===== config.mk =====
export PLATFORM = ihp-sg13g2
export DESIGN_NAME = mem_arbiter
export DESIGN_NICKNAME = d
export VERILOG_FILES = /design/src/rtl/mem_arbiter_pkg.sv /design/src/rtl/mem_arb_rr2.sv /design/src/rtl/mem_arbiter.sv
export SDC_FILE = /design/constraint.sdc
export NUM_CORES = 1
export LEC_CHECK = 0
export ABC_AREA = 1
export ABC_CLOCK_PERIOD_IN_PS = 900
export BUFFER_PORTS_ARGS = -buffer_cell sg13g2_buf_1
export CAP_MARGIN = 5
export CELL_PAD_IN_SITES_DETAIL_PLACEMENT = 1
export CELL_PAD_IN_SITES_GLOBAL_PLACEMENT = 2
export CORE_UTILIZATION = 26
export DETAILED_ROUTE_END_ITERATION = 12
export GPL_TIMING_DRIVEN = 0
export PLACE_DENSITY = 0.79
export SYNTH_ARGS = -nofsm -noshare
export SYNTH_HDL_FRONTEND = slang
export SYNTH_HIERARCHICAL = 1
export SYNTH_SLANG_ARGS = --single-unit

===== constraint.sdc =====
create_clock -name clock -period 0.9 [get_ports clock]
set_input_delay 0.045 -clock clock [delete_from_list [all_inputs] [get_ports clock]]
set_output_delay 0.045 -clock clock [all_outputs]
set_load 0.1 [all_outputs]

===== src/rtl/mem_arbiter_pkg.sv =====
// mem_arbiter_pkg: shared state/owner encodings and defaults for the memory arbiter.
package mem_arbiter_pkg;
  typedef enum logic [1:0] {
    ARB_IDLE = 2'd0,
    ARB_BUSY = 2'd1,
    ARB_DONE = 2'd2
  } arb_state_e;
  typedef enum logic {
    ARB_IC = 1'b0,
    ARB_DC = 1'b1
  } arb_owner_e;
  localparam int LINE_WORDS_DEF = 4;
  localparam int ADDR_W_DEF = 32;
  localparam int DATA_W_DEF = 32;
endpackage


===== src/rtl/mem_arb_rr2.sv =====
// mem_arb_rr2: two-way round-robin picker; a tie goes to whoever was not granted last.
module mem_arb_rr2
  import mem_arbiter_pkg::*;
(
  input  logic [1:0] i_req,
  input  arb_owner_e i_last,
  output logic       o_valid,
  output arb_owner_e o_grant
);
  assign o_valid = |i_req;
  assign o_grant = (&i_req) ? ((i_last == ARB_IC) ? ARB_DC : ARB_IC)
                            : (i_req[1] ? ARB_DC : ARB_IC);
endmodule


===== src/rtl/mem_arbiter.sv =====
// mem_arbiter: shares one word-wide memory port between icache fills and dcache fills/write-backs,
// running each grant as a full line burst.
module mem_arbiter
  import mem_arbiter_pkg::*;
#(
  parameter int LINE_WORDS = LINE_WORDS_DEF,
  parameter int ADDR_W     = ADDR_W_DEF,
  parameter int DATA_W     = DATA_W_DEF
) (
  input  logic                          clock,
  input  logic                          reset,
  input  logic                          ic_req,
  input  logic [ADDR_W-1:0]             ic_addr,
  output logic                          ic_rvalid,
  output logic                          ic_done,
  input  logic                          dc_req,
  input  logic                          dc_we,
  input  logic [ADDR_W-1:0]             dc_addr,
  input  logic [DATA_W-1:0]             dc_wdata,
  output logic                          dc_rvalid,
  output logic                          dc_done,
  output logic [$clog2(LINE_WORDS)-1:0] word_idx,
  output logic [$clog2(LINE_WORDS)-1:0] rword,
  output logic [DATA_W-1:0]             rdata,
  output logic                          busy,
  output logic                          mem_req,
  output logic                          mem_we,
  output logic [ADDR_W-1:0]             mem_addr,
  output logic [DATA_W-1:0]             mem_wdata,
  input  logic [DATA_W-1:0]             mem_rdata,
  input  logic                          mem_ack
);
  localparam int OFF = $clog2(LINE_WORDS);
  localparam int LSB = OFF + 2;
  arb_state_e        r_state, w_next;
  arb_owner_e        r_owner, r_last, w_grant;
  logic              r_we, r_ic_rvalid, r_dc_rvalid;
  logic              w_valid, w_ack, w_last_ack, w_start;
  logic [OFF-1:0]    r_cnt, r_rword;
  logic [ADDR_W-1:0] r_base, w_addr;
  logic [DATA_W-1:0] r_rdata;
  mem_arb_rr2 u_rr (
    .i_req   ({dc_req, ic_req}),
    .i_last  (r_last),
    .o_valid (w_valid),
    .o_grant (w_grant)
  );
  assign w_addr     = (w_grant == ARB_DC) ? dc_addr : ic_addr;
  assign w_start    = (r_state == ARB_IDLE) && w_valid;
  assign w_ack      = (r_state == ARB_BUSY) && mem_ack;
  assign w_last_ack = w_ack && (r_cnt == OFF'(LINE_WORDS - 1));
  always_comb begin
    w_next = (r_state == ARB_IDLE) ? (w_valid ? ARB_BUSY : ARB_IDLE)
           : (r_state == ARB_DONE) ? ARB_IDLE
           : (w_last_ack ? ARB_DONE : ARB_BUSY);
  end
  always_ff @(posedge clock) begin
    if (!reset) r_state <= ARB_IDLE;
    else        r_state <= w_next;
  end
  // Grant-time latches; nothing about the requester is resampled until IDLE again.
  always_ff @(posedge clock) begin
    if (!reset) begin
      r_owner     <= ARB_IC;
      r_last      <= ARB_IC;
      r_we        <= 1'b0;
      r_base      <= '0;
      r_cnt       <= '0;
      r_rword     <= '0;
      r_rdata     <= '0;
      r_ic_rvalid <= 1'b0;
      r_dc_rvalid <= 1'b0;
    end else begin
      r_ic_rvalid <= w_ack && !r_we && (r_owner == ARB_IC);
      r_dc_rvalid <= w_ack && !r_we && (r_owner == ARB_DC);
      if (w_start) begin
        r_owner <= w_grant;
        r_last  <= w_grant;
        r_we    <= (w_grant == ARB_DC) && dc_we;
        r_base  <= w_addr & ~ADDR_W'((1 << LSB) - 1);
        r_cnt   <= '0;
      end
      if (w_ack) begin
        r_rdata <= mem_rdata;
        r_rword <= r_cnt;
        r_cnt   <= r_cnt + 1'b1;
      end
    end
  end
  assign busy      = r_state != ARB_IDLE;
  assign mem_req   = r_state == ARB_BUSY;
  assign mem_we    = mem_req && r_we;
  assign mem_addr  = mem_req ? (r_base | (ADDR_W'(r_cnt) << 2)) : '0;
  assign mem_wdata = mem_we ? dc_wdata : '0;
  assign word_idx  = r_cnt;
  assign rword     = r_rword;
  assign rdata     = r_rdata;
  assign ic_rvalid = r_ic_rvalid;
  assign dc_rvalid = r_dc_rvalid;
  assign ic_done   = (r_state == ARB_DONE) && (r_owner == ARB_IC);
  assign dc_done   = (r_state == ARB_DONE) && (r_owner == ARB_DC);
endmodule


== After elaboration in Yosys (flattened, before gate mapping) ==
Cells that the tools add are included.
Widths: inputs -> output; s select.
Operators by class
  div/mod/pow operators: 0
  mux-type cells: 12
  add/sub/neg operators: 1
  eq/ne operators: 3
  multiply operators: 0
  reductions and logical operators: 16
  order comparisons: 0
  bitwise gates (word level): 2
  shift-type cells: 0
Operators by type and width (count)
  $mux 32: 3
  $or 32x4->32: 1
  $logic_and 1x1->1: 10
  $mux 2: 5
  $eq 2x2->1 const B: 2
  $mux 1: 4
  $reduce_bool 2->1: 2
  $add 2x1->2 const B: 1
  $eq 2x1->1 const B: 1
  $logic_not 2->1: 1
  $reduce_and 2->1: 1
  $reduce_or 2->1: 1
  $logic_not 1->1: 1
  $not 1->1: 1
Word-level totals
  input bits: 134
  output and inout bits: 107
  memories kept: 0
  memory bits (read-only): 0
  logic and storage cells: 43
  bits in registers: 70
  bits in latches: 0
  RAM bits: 0

== Logic depth before layout (Yosys ltp) ==
Gate-level depths: netlist of run 1.
  word-level depth: 6
  gate-level depth with buffers: 8
  depth with buffers taken out: 6

== Hierarchy ==
Netlist of run 1, hierarchy kept.
By module, submodules not included
  mem_arbiter: times used 1, seq. area each 3429.2 um^2, area an instance 6764.1 um^2, cells each 480
  mem_arb_rr2: times used 1, seq. area each 0.0 um^2, area an instance 34.5 um^2, cells each 3

== Worst setup path before layout of run 1 ==
OpenSTA, ideal clock, no wires.
  path type: reg-to-output
  start point: register r_state[0]
  end point: output mem_wdata[0]
  path buffers: 1
  stages on the path, launching flop included: 6
  slack: -0.700 ns
  required time: 0.855 ns
  arrival: 1.555 ns
  path through: dfrbpq_1 nand2_2 inv_1 nand2_2 buf_2 nor2b_1
Between the ends
  longest elaborated chain between the ends: 3
Ends and longest elaborated chain
  start: declaration: RTL line mem_arbiter.sv:35  | arb_state_e r_state, w_next;
  start signal: assignment: RTL line mem_arbiter.sv:59  | else r_state <= w_next;
  $eq 2x1->1: RTL line mem_arbiter.sv:91  | assign mem_req = r_state == ARB_BUSY;
  net mem_req: RTL line mem_arbiter.sv:26  | output logic mem_req,
  $logic_and 1x1->1: RTL line mem_arbiter.sv:92  | assign mem_we = mem_req && r_we;
  $mux 32: RTL line mem_arbiter.sv:94  | assign mem_wdata = mem_we ? dc_wdata : '0;
  end: declaration: RTL line mem_arbiter.sv:29  | output logic [DATA_W-1:0] mem_wdata,
The timed path passes the listed nets, and every way through them passes these cells.

== Worst setup path in the final report of run 1 ==
  start point: register r_state[1]
  end point: output mem_wdata[12]
Between the ends
  longest elaborated chain between the ends: 3
Ends and longest elaborated chain (RTL line)
  $eq 2x1->1: mem_arbiter.sv:91
  $logic_and 1x1->1: mem_arbiter.sv:92
  $mux 32: mem_arbiter.sv:94
No other way between the ends.

==> flow_summary.ini, run 1 <==
[run_status]
outcome = finished, violations left
violations = max-fanout violations, negative setup slack

[power]
seqPwrFrac = 0.418
p_comb_frac = 0.230
switching_share = 0.243
p_clk_frac = 0.352
p_int_w = 0.00830
switching_power_w = 0.00266
p_leak_nw = 807
ir_drop_v = 0.0141
p_per_area_nw_per_um2 = 801

[finish]
layout.nets = 1038
area_growth_pct = 101
final_cell_mix = buf_1 (161), buf_8 (92), inv_1 (76)
final_common_cell = buf_1
insertedDiodeCount = 0
fin_util = 0.535
fillers = 1727
drive_gt1_frac = 0.331

[yosys]
yosysWarnings = 4
synth_area_um2 = 6800
yosys_register_bits = 70
synth_comb_area_leader = simple AND/OR/NAND/NOR gates
synth-seq-area-share = 0.504
avgSynthCellArea_um2 = 14.1
synthMuxAreaShare = 0
synth_compound_area_frac = 0.134
synth-simple-area-share = 0.245
synth-xor-area-share = 0
synth_cell_types = 20
synthCells = 483

[clock_tree]
clock_path_buffers = 2
cts_inserted_buffers = 17
insertion_delay_ns = 0.31
clock-sinks = 70
h-tree-depth = 4
clk_pin_slew_ns = 0.03
tritoncts = done
root_buffer = buf_8

[place]
portBuffers = 229
dp_hpwl_mm = 19.4
place.gp.congestion = 0.590

[sta]
fin_crit_ns = 1.25
fin_crit_sh = 1.39
maxSlewHeadroom = 0.907
slew_viol_final = 0
finalWorstSetupSlack_ns = -0.351
clock.fmax_mhz = 799
whs_ns = 0.0113
tightest_slew_ns = 0.233
rsz0062_at_grt = true
setup-violations-final = 136
hold_viol_final = 0
fanout_violations = 1
clock-skew-final_ns = 0.0159

[setup_path]
r2r_setup_slack_ns = -0.26
crit_type = reg -> out
cp-end-kind = output pin
critPathMaxStageDelay_ns = 0.19
crit_required_ns = 0.85
critPathLaunchType = register
reg2reg_from = r_state[0]
crit_chain = inv_4 -> nand2_2 -> buf_8 -> inv_8 -> nand2_2 -> buf_8 -> buf_16 -> nor2b_2 -> buf_8
cp.arrival_ns = 1.21
crit_top_cell = buf_8
critPathMaxFanout = 8
crit_path_start = r_state[1]
r2r-end = r_base[9]
path_buf_inv = 6
cpMaxStageDelayCell = dfrbpq_2
rr_worst_depth = 10
critPathTopFamily = buffers and inverters

[global_routing]
grt_max_degree = 17
antenna_found_initial = 0
overflow = 0
grt_pass1_vias = 4908
grt_pass1_wl_mm = 39.1
grt_usage = 0.0916

[routing]
wl_per_cell_um = 29.3
ant_nets = 0
wl_mm = 26.7
remaining_drc_errors = 0
drt-vias-per-instance = 4.83
wl_metal4_um = 283
metal3_length_mm = 10.7
wl_metal2_mm = 15.7
drt_iter0_drc = 178
drtPass1Iterations = 4
num_vias = 4403

[min_path]
worstHoldStart = dc_addr[15]
min_to = r_base[15]
hold_class = in -> reg
hold_depth = 5

[floorplan]
core_um2 = 25600
die_area_um2 = 38700
placementRows = 42
die-width_um = 197
start_util = 0.266
io_pins = 241
fp.dieH_um = 197
nWellTaps = 0

[flow_run]
maxCapViolCount = 0
==> worst max-delay path by stage <==
stage | to | slack [ns] | depth (start not counted)
floorplan | mem_addr[12] | -0.29 | 4
global placement | mem_addr[22] | -0.29 | 4
detailed placement | r_base[22] | -0.57 | 9
CTS | mem_wdata[27] | -0.36 | 8
global route | mem_wdata[23] | -0.45 | 8
finish | mem_wdata[12] | -0.35 | 9
==> tightest hold or removal path, delay by kind of cell <==
family,cells,cell delay [ns]
AND/OR/NAND/NOR,3,0.14
buffers and inverters,1,0.05
AO/OA/AOI/OAI,1,0.05
==> final cells by class <==
type | count | area, µm² | area share
Sequential cell | 70 | 3440 | 0.251
Clock buffer | 17 | 749 | 0.0547
Multi-Input combinational cell | 302 | 3000 | 0.220
Timing Repair Buffer | 336 | 4830 | 0.353
Tie cell | 72 | 523 | 0.0382
Buffer | 33 | 655 | 0.0479
Inverter | 72 | 432 | 0.0315
Clock inverter | 10 | 54.4 | 0.00398
==> cell usage after synthesis <==
master / instances / area share
nor2_1: 61 / 0.065
nor2b_1: 64 / 0.085
buf_8: 2 / 0.0069
nand2_1: 36 / 0.038
dfrbpq_1: 70 / 0.50
nand3_1: 5 / 0.0067
tielo: 1 / 0.0011
tiehi: 1 / 0.0011
inv_4: 2 / 0.0032
buf_2: 11 / 0.015
inv_1: 70 / 0.056
nor3_1: 32 / 0.043
o21ai_1: 62 / 0.083
nand2b_1: 1 / 0.0013
buf_4: 7 / 0.015
buf_1: 17 / 0.018
a21oi_1: 37 / 0.049
a21oi_2: 1 / 0.0021
nand2_2: 2 / 0.0032
nor3_2: 1 / 0.0024
==> routing by layer <==
| metal | vias up | share of wire | global-route usage |
|---|---|---|---|
| Metal5 | - | 0 | 0 |
| Metal4 | 0 | 0.011 | 0.00241 |
| Metal3 | 31 | 0.40 | 0.133 |
| Metal2 | 2033 | 0.59 | 0.244 |
| Metal1 | 2339 | - | - |
==> sequential cells by signal (all words and copies together), names as in the netlist <==
register   cells
dc_rvalid      1
r_base        28
rword          2
word_idx       2
r_last         1
r_state        2
rdata         32
ic_rvalid      1
r_we           1
==> through the flow <==
stage | cells | worst slack, ns | cell area, µm² | TNS [ns] | power, W
final | 912 | -0.351 | 13700 | -24.93 | 0.0110
after detailed placement | 814 | -0.574 | 9450 | -43.53 | 0.00635
after global placement | 782 | -0.287 | 9220 | -18.57 | 0.00626
after floorplan | 553 | -0.287 | 7560 | -9.50 | 0.00588
after CTS | 896 | -0.358 | 13100 | -23.43 | 0.0108
after global routing | 912 | -0.451 | 13700 | -38.17 | 0.0113
==> logic make-up after synthesis <==
group	count (synthesis)
compound gates	100
buf+inv	109
flops	70
other cells	2
simple gates	202
==> power groups by stage <==
stage / Combinational, W / Clock (W) / Sequential, W
2_1_floorplan: 0.000924 / 0 / 0.00496
3_3_place_gp: 0.00165 / 0 / 0.00461
3_5_place_dp: 0.00173 / 0 / 0.00462
4_1_cts: 0.00233 / 0.00391 / 0.00458
5_1_grt: 0.00267 / 0.00407 / 0.00460
6_report: 0.00252 / 0.00386 / 0.00459
==> timing repair <==
item,4_1_cts,5_1_grt
hold buffers,37,0
endpoints found under the setup margin,160,144
setup buffers,21,21
pin swaps,21,21
endpoints found under the hold margin,35,0
resized for setup,362,69
No activity file was read; power rests on OpenSTA's default activity.
==> inputs of run 2 (changes only) <==
Settings changed: CORE_ASPECT_RATIO set to 2.
==> run 2 against run 1 <==
  * The flow still finishes with violations (max-fanout violations, negative setup slack)
  * Clock power is essentially flat
  * Clock-buffer cell count is the same
  * Combinational power grew 6%
  * Hold slack gained 0.0016 ns
  * Worst setup slack lost 0.033 ns
  * Sequential share of layout area shrank 0.91 points
  * Non-clock buffer count grew 32
  * Final area grew 3.8%
  * Flip-flop and latch count is the same
  * Final cell count grew 3.5%
  * Die area grew 1.8%
  * Global-route usage grew 0.54 points
==> flow_summary.ini, run 2 (synthesis results as in run 1) <==
[setup_path]
rr_worst_depth = 11
cp.arrival_ns = 1.24
crit_chain = inv_4 -> nand2_2 -> inv_8 -> nand2_2 -> buf_8 -> buf_1 -> buf_8 -> nor2b_2 -> buf_8
crit_end = mem_wdata[26]
crit_type = reg -> out
cp-end-kind = output pin
crit_path_start = r_state[1]
critPathMaxStageDelay_ns = 0.19
cpMaxStageDelayCell = dfrbpq_2
reg2reg_from = r_state[0]
r2r_setup_slack_ns = -0.37
critPathMaxFanout = 4
critPathLaunchType = register
crit_required_ns = 0.85
crit_top_cell = buf_8
r2r-end = rdata[27]

[global_routing]
grt_pass1_vias = 5026
grt_pass1_wl_mm = 41.1
overflow = 0
grt_usage = 0.0969
grt_max_degree = 17
antenna_found_initial = 0

[clock_tree]
tritoncts = done
clock_path_buffers = 2
h-tree-depth = 4
root_buffer = buf_8
insertion_delay_ns = 0.30
clock-sinks = 70
cts_inserted_buffers = 17
clk_pin_slew_ns = 0.03

[power]
total_power_w = 0.0112
ir_drop_v = 0.0100
p_clk_frac = 0.349
p_comb_frac = 0.239
p_leak_nw = 789
p_int_w = 0.00838
switching_share = 0.249
seqPwrFrac = 0.412
switching_power_w = 0.00278
p_per_area_nw_per_um2 = 785

[finish]
area_growth_pct = 109
drive_gt1_frac = 0.362
fillers = 1716
largest_register_ffs = 32
final_cell_mix = buf_1 (165), buf_8 (102), inv_1 (75)
final_common_cell = buf_1
insertedDiodeCount = 0
fin_util = 0.551
layout.nets = 1070
final_area_um2 = 14200
fin_cells = 944

[place]
dp_hpwl_mm = 19.6
place.gp.congestion = 0.560
place_area_um2 = 9440
portBuffers = 229
dp.cells = 813

[routing]
ant_nets = 0
wl_mm = 29.8
drtPass1Iterations = 4
num_vias = 4785
wl_per_cell_um = 31.6
drt-vias-per-instance = 5.07
remaining_drc_errors = 0
drt_iter0_drc = 224

[sta]
fanout_violations = 1
setup-violations-final = 137
tightest_slew_ns = 0.449
clock.fmax_mhz = 779
fin_crit_ns = 1.28
hold_viol_final = 0
maxSlewHeadroom = 0.821
fin_setup_tns_ns = -39.75
clock-skew-final_ns = 0.00380
finalWorstSetupSlack_ns = -0.384
rsz0062_at_grt = true
slew_viol_final = 0
fin_crit_sh = 1.43

[floorplan]
die_area_um2 = 39400
nWellTaps = 0
io_pins = 241
core_um2 = 25800
placementRows = 60
start_util = 0.264
fp.dieH_um = 264
die-width_um = 149

[flow_run]
maxCapViolCount = 0

[run_status]
outcome = finished, violations left
violations = max-fanout violations, negative setup slack

[min_path]
hold_class = in -> reg
-- run 2: changes by cell type in the layout (fill, tap and decap cells not counted), moves of 8 or more --
cell | previous run | this run
nor2_1 | 50 | 31
nor2_2 | 11 | 30
buf_8 | 92 | 102
dlygate4sd3_1 | 37 | 54
buf_2 | 50 | 58
-- run 2: per-layer routing --
layer	wire length, µm	track usage
Metal2	16000	0.248
Metal4	965	0.00183
Metal5	0	0
Metal3	12900	0.147
-- run 2: worst max-delay path, delay by kind of cell, from the launching register on --
kind	cells	cell delay (ns)
flops	1	0.19
simple gates	3	0.28
buf+inv	6	0.48
-- run 2: worst min-delay path by stage --
stage | from | end | depth (start not counted)
floorplan | dc_we | r_we | 2
global placement | reset | rdata[2] | 3
detailed placement | reset | rdata[1] | 3
CTS | dc_addr[20] | r_base[20] | 5
global route | dc_addr[9] | r_base[9] | 5
finish | ic_addr[10] | r_base[10] | 5
-- run 2: power by group through the flow --
stage               clock network (W)  registers, W  logic [W]
finish                        0.00389       0.00460    0.00267
global route                  0.00408       0.00461    0.00281
CTS                           0.00394       0.00459    0.00249
detailed placement                  0       0.00462    0.00173
global placement                    0       0.00461    0.00166
floorplan                           0       0.00496   0.000924
-- run 2: per-stage QoR --
step                      hold slack (ns)  setup WS, ns
after floorplan                     0.162        -0.287
final                              0.0128        -0.384
after global routing               0.0163        -0.443
after global placement              0.248        -0.288
after CTS                        0.000151        -0.322
after detailed placement            0.217        -0.565
-- run 2: area by class of cell --
| type | count | area [µm²] | area share |
|---|---|---|---|
| timing repair buffer | 370 | 5270 | 0.371 |
| tie | 72 | 523 | 0.0368 |
| buffer | 31 | 608 | 0.0428 |
| clock buffer | 17 | 749 | 0.0528 |
| sequential | 70 | 3440 | 0.242 |
| multi-input combinational | 302 | 3130 | 0.220 |
| inverter | 72 | 437 | 0.0308 |
| clock inverter | 10 | 54.4 | 0.00383 |
-- run 2: what timing repair did --
item	in CTS	in global routing
resized for setup	391	77
hold buffers	54	0
setup endpoints to repair	144	164
setup buffers	40	17
pin swaps	23	17
endpoints found under the hold margin	43	0
==> inputs of run 3 (changes only) <==
Settings changed: BUFFER_PORTS_ARGS -buffer_cell sg13g2_buf_1 to unset, CORE_UTILIZATION 26 to 35, DONT_BUFFER_PORTS set to 1, GPL_ROUTABILITY_DRIVEN set to 0, PLACE_DENSITY 0.79 to 0.78.
==> run 3 against run 2 <==
  * The run still ends with max-fanout violations, negative setup slack unresolved
  * Worst setup slack worse by 0.14 ns
  * Global-route usage is 0.54 points higher
  * Total power is 4.7% lower
  * Flip-flop and latch count stayed put
  * Clock power is 1% higher
  * Combinational power is 34% lower
  * Clock-buffer cell count is 5 higher
  * Sequential power is 7.8% higher
  * First-iteration DRC count is 13% higher
  * Critical path depth is 2 lower
  * Via count is 19% lower
  * Critical endpoint is now mem_wdata[30]
  * Largest cell class is now flip-flops and latches
==> flow_summary.ini, run 3 (synthesis results as in run 1) <==
[run_status]
outcome = finished, violations left
violations = max-fanout violations, negative setup slack

[setup_path]
crit_type = reg -> out
critPathLaunchType = register
cp.arrival_ns = 1.38
reg2reg_from = r_state[1]
r2r_setup_slack_ns = -0.31
critPathMaxFanout = 8
r2r-end = rdata[22]
rr_worst_depth = 11
crit_required_ns = 0.85
cp-end-kind = output pin

[routing]
wl_per_cell_um = 31.8
drt-vias-per-instance = 5.29
ant_nets = 0
num_vias = 3882
drtPass1Iterations = 6
drt_iter0_drc = 253
remaining_drc_errors = 0
wl_mm = 23.3

[min_path]
min_to = rdata[2]
hold_depth = 4
hold_class = in -> reg
worstHoldStart = reset

[finish]
largest_register_ffs = 32
area_growth_pct = 67.5
insertedDiodeCount = 0
final_common_cell = dlygate4sd3_1
final_cell_mix = dlygate4sd3_1 (90), inv_1 (76), tiehi (70)
drive_gt1_frac = 0.257
layout.nets = 855

[clock_tree]
root_buffer = buf_8
clock_path_buffers = 2
cts_inserted_buffers = 17
insertion_delay_ns = 0.29
clock-sinks = 70
h-tree-depth = 4
tritoncts = done
clk_pin_slew_ns = 0.03

[floorplan]
die-width_um = 134
placementRows = 51
io_pins = 241
fp.dieH_um = 232
core_um2 = 18900
die_area_um2 = 31000
nWellTaps = 0
start_util = 0.360

[power]
ir_drop_v = 0.0103
p_leak_nw = 508
p_per_area_nw_per_um2 = 934

[sta]
fin_crit_ns = 1.42
fin_setup_tns_ns = -41.46
finalWorstSetupSlack_ns = -0.524
tightest_slew_ns = 0.699
clock.fmax_mhz = 702
setup-violations-final = 135
fanout_violations = 1
hold_viol_final = 0
whs_ns = 0.106
fin_crit_sh = 1.58
clock-skew-final_ns = 0.00514
maxSlewHeadroom = 0.721
rsz0062_at_grt = true
slew_viol_final = 0

[global_routing]
grt_pass1_vias = 4124
grt_usage = 0.102
overflow = 0
grt_max_degree = 17
antenna_found_initial = 0
grt_pass1_wl_mm = 33.9

[place]
post-place-ws_ns = -0.578
portBuffers = 0
dp_hpwl_mm = 16.9

[flow_run]
maxCapViolCount = 0
[run 3: changes by cell type in the layout (fill, tap and decap cells not counted), sizes merged]
| cell | change |
|---|---|
| buf | -246 |
| dlygate4sd3 | +36 |
[run 3: worst max path at each step]
stage          slack [ns]             to  startpoint
2_1_floorplan       -0.29   mem_addr[12]  r_state[1]
3_3_place_gp        -0.48    mem_addr[6]  r_state[0]
3_5_place_dp        -0.58     r_base[21]      r_last
4_1_cts             -0.54  mem_wdata[28]  r_state[1]
5_1_grt             -0.60  mem_wdata[30]  r_state[1]
6_report            -0.52  mem_wdata[30]  r_state[1]
[run 3: layout make-up]
cell class / count / area (µm²)
fillers: 1203 / 7490
repair buffers: 155 / 2650
tie cells: 72 / 523
plain buffers: 31 / 532
inverters: 72 / 448
clock buffers: 22 / 786
flip-flops and latches: 70 / 3440
multi-input cells: 302 / 2960
clock inverters: 10 / 54.4
[run 3: power breakdown]
part / internal (W) / switching [W]
Combinational: 0.000816 / 0.000929
Clock: 0.00275 / 0.00118
Sequential: 0.00451 / 0.000454
Total: 0.00808 / 0.00256
[run 3: repair_timing]
action                     CTS  global route
setup buffers               27             9
setup endpoints to repair  132           136
gates cloned                 0             0
pin swaps                    7             5
gates resized for setup     95            61
hold buffers                90             0
hold endpoints to repair    61             0
[run 3: metal layers]
metal / wire, µm / track usage / vias up / share of wire
Metal1: - / - / 1988 / -
Metal2: 14000 / 0.286 / 1820 / 0.60
Metal3: 9050 / 0.139 / 74 / 0.39
Metal4: 318 / 0 / 0 / 0.014
Metal5: 0 / 0 / - / 0
[run 3: critical path: stages (launching register included)]
cell and delay [ns]:
dfrbpq_2 0.19, inv_4 0.03, nand2_2 0.09, inv_8 0.09, nand2_2 0.13, buf_8 0.12
buf_1 0.07, nor2b_2 0.36
[run 3: stage by stage]
stage	power, W	utilization	std cells	area [µm²]
5_1_grt	0.0110	0.603	734	11400
3_5_place_dp	0.00613	0.411	581	7760
6_report	0.0106	0.603	734	11400
4_1_cts	0.0105	0.574	725	10800
2_1_floorplan	0.00588	-	553	7560
3_3_place_gp	0.00606	0.400	553	7560
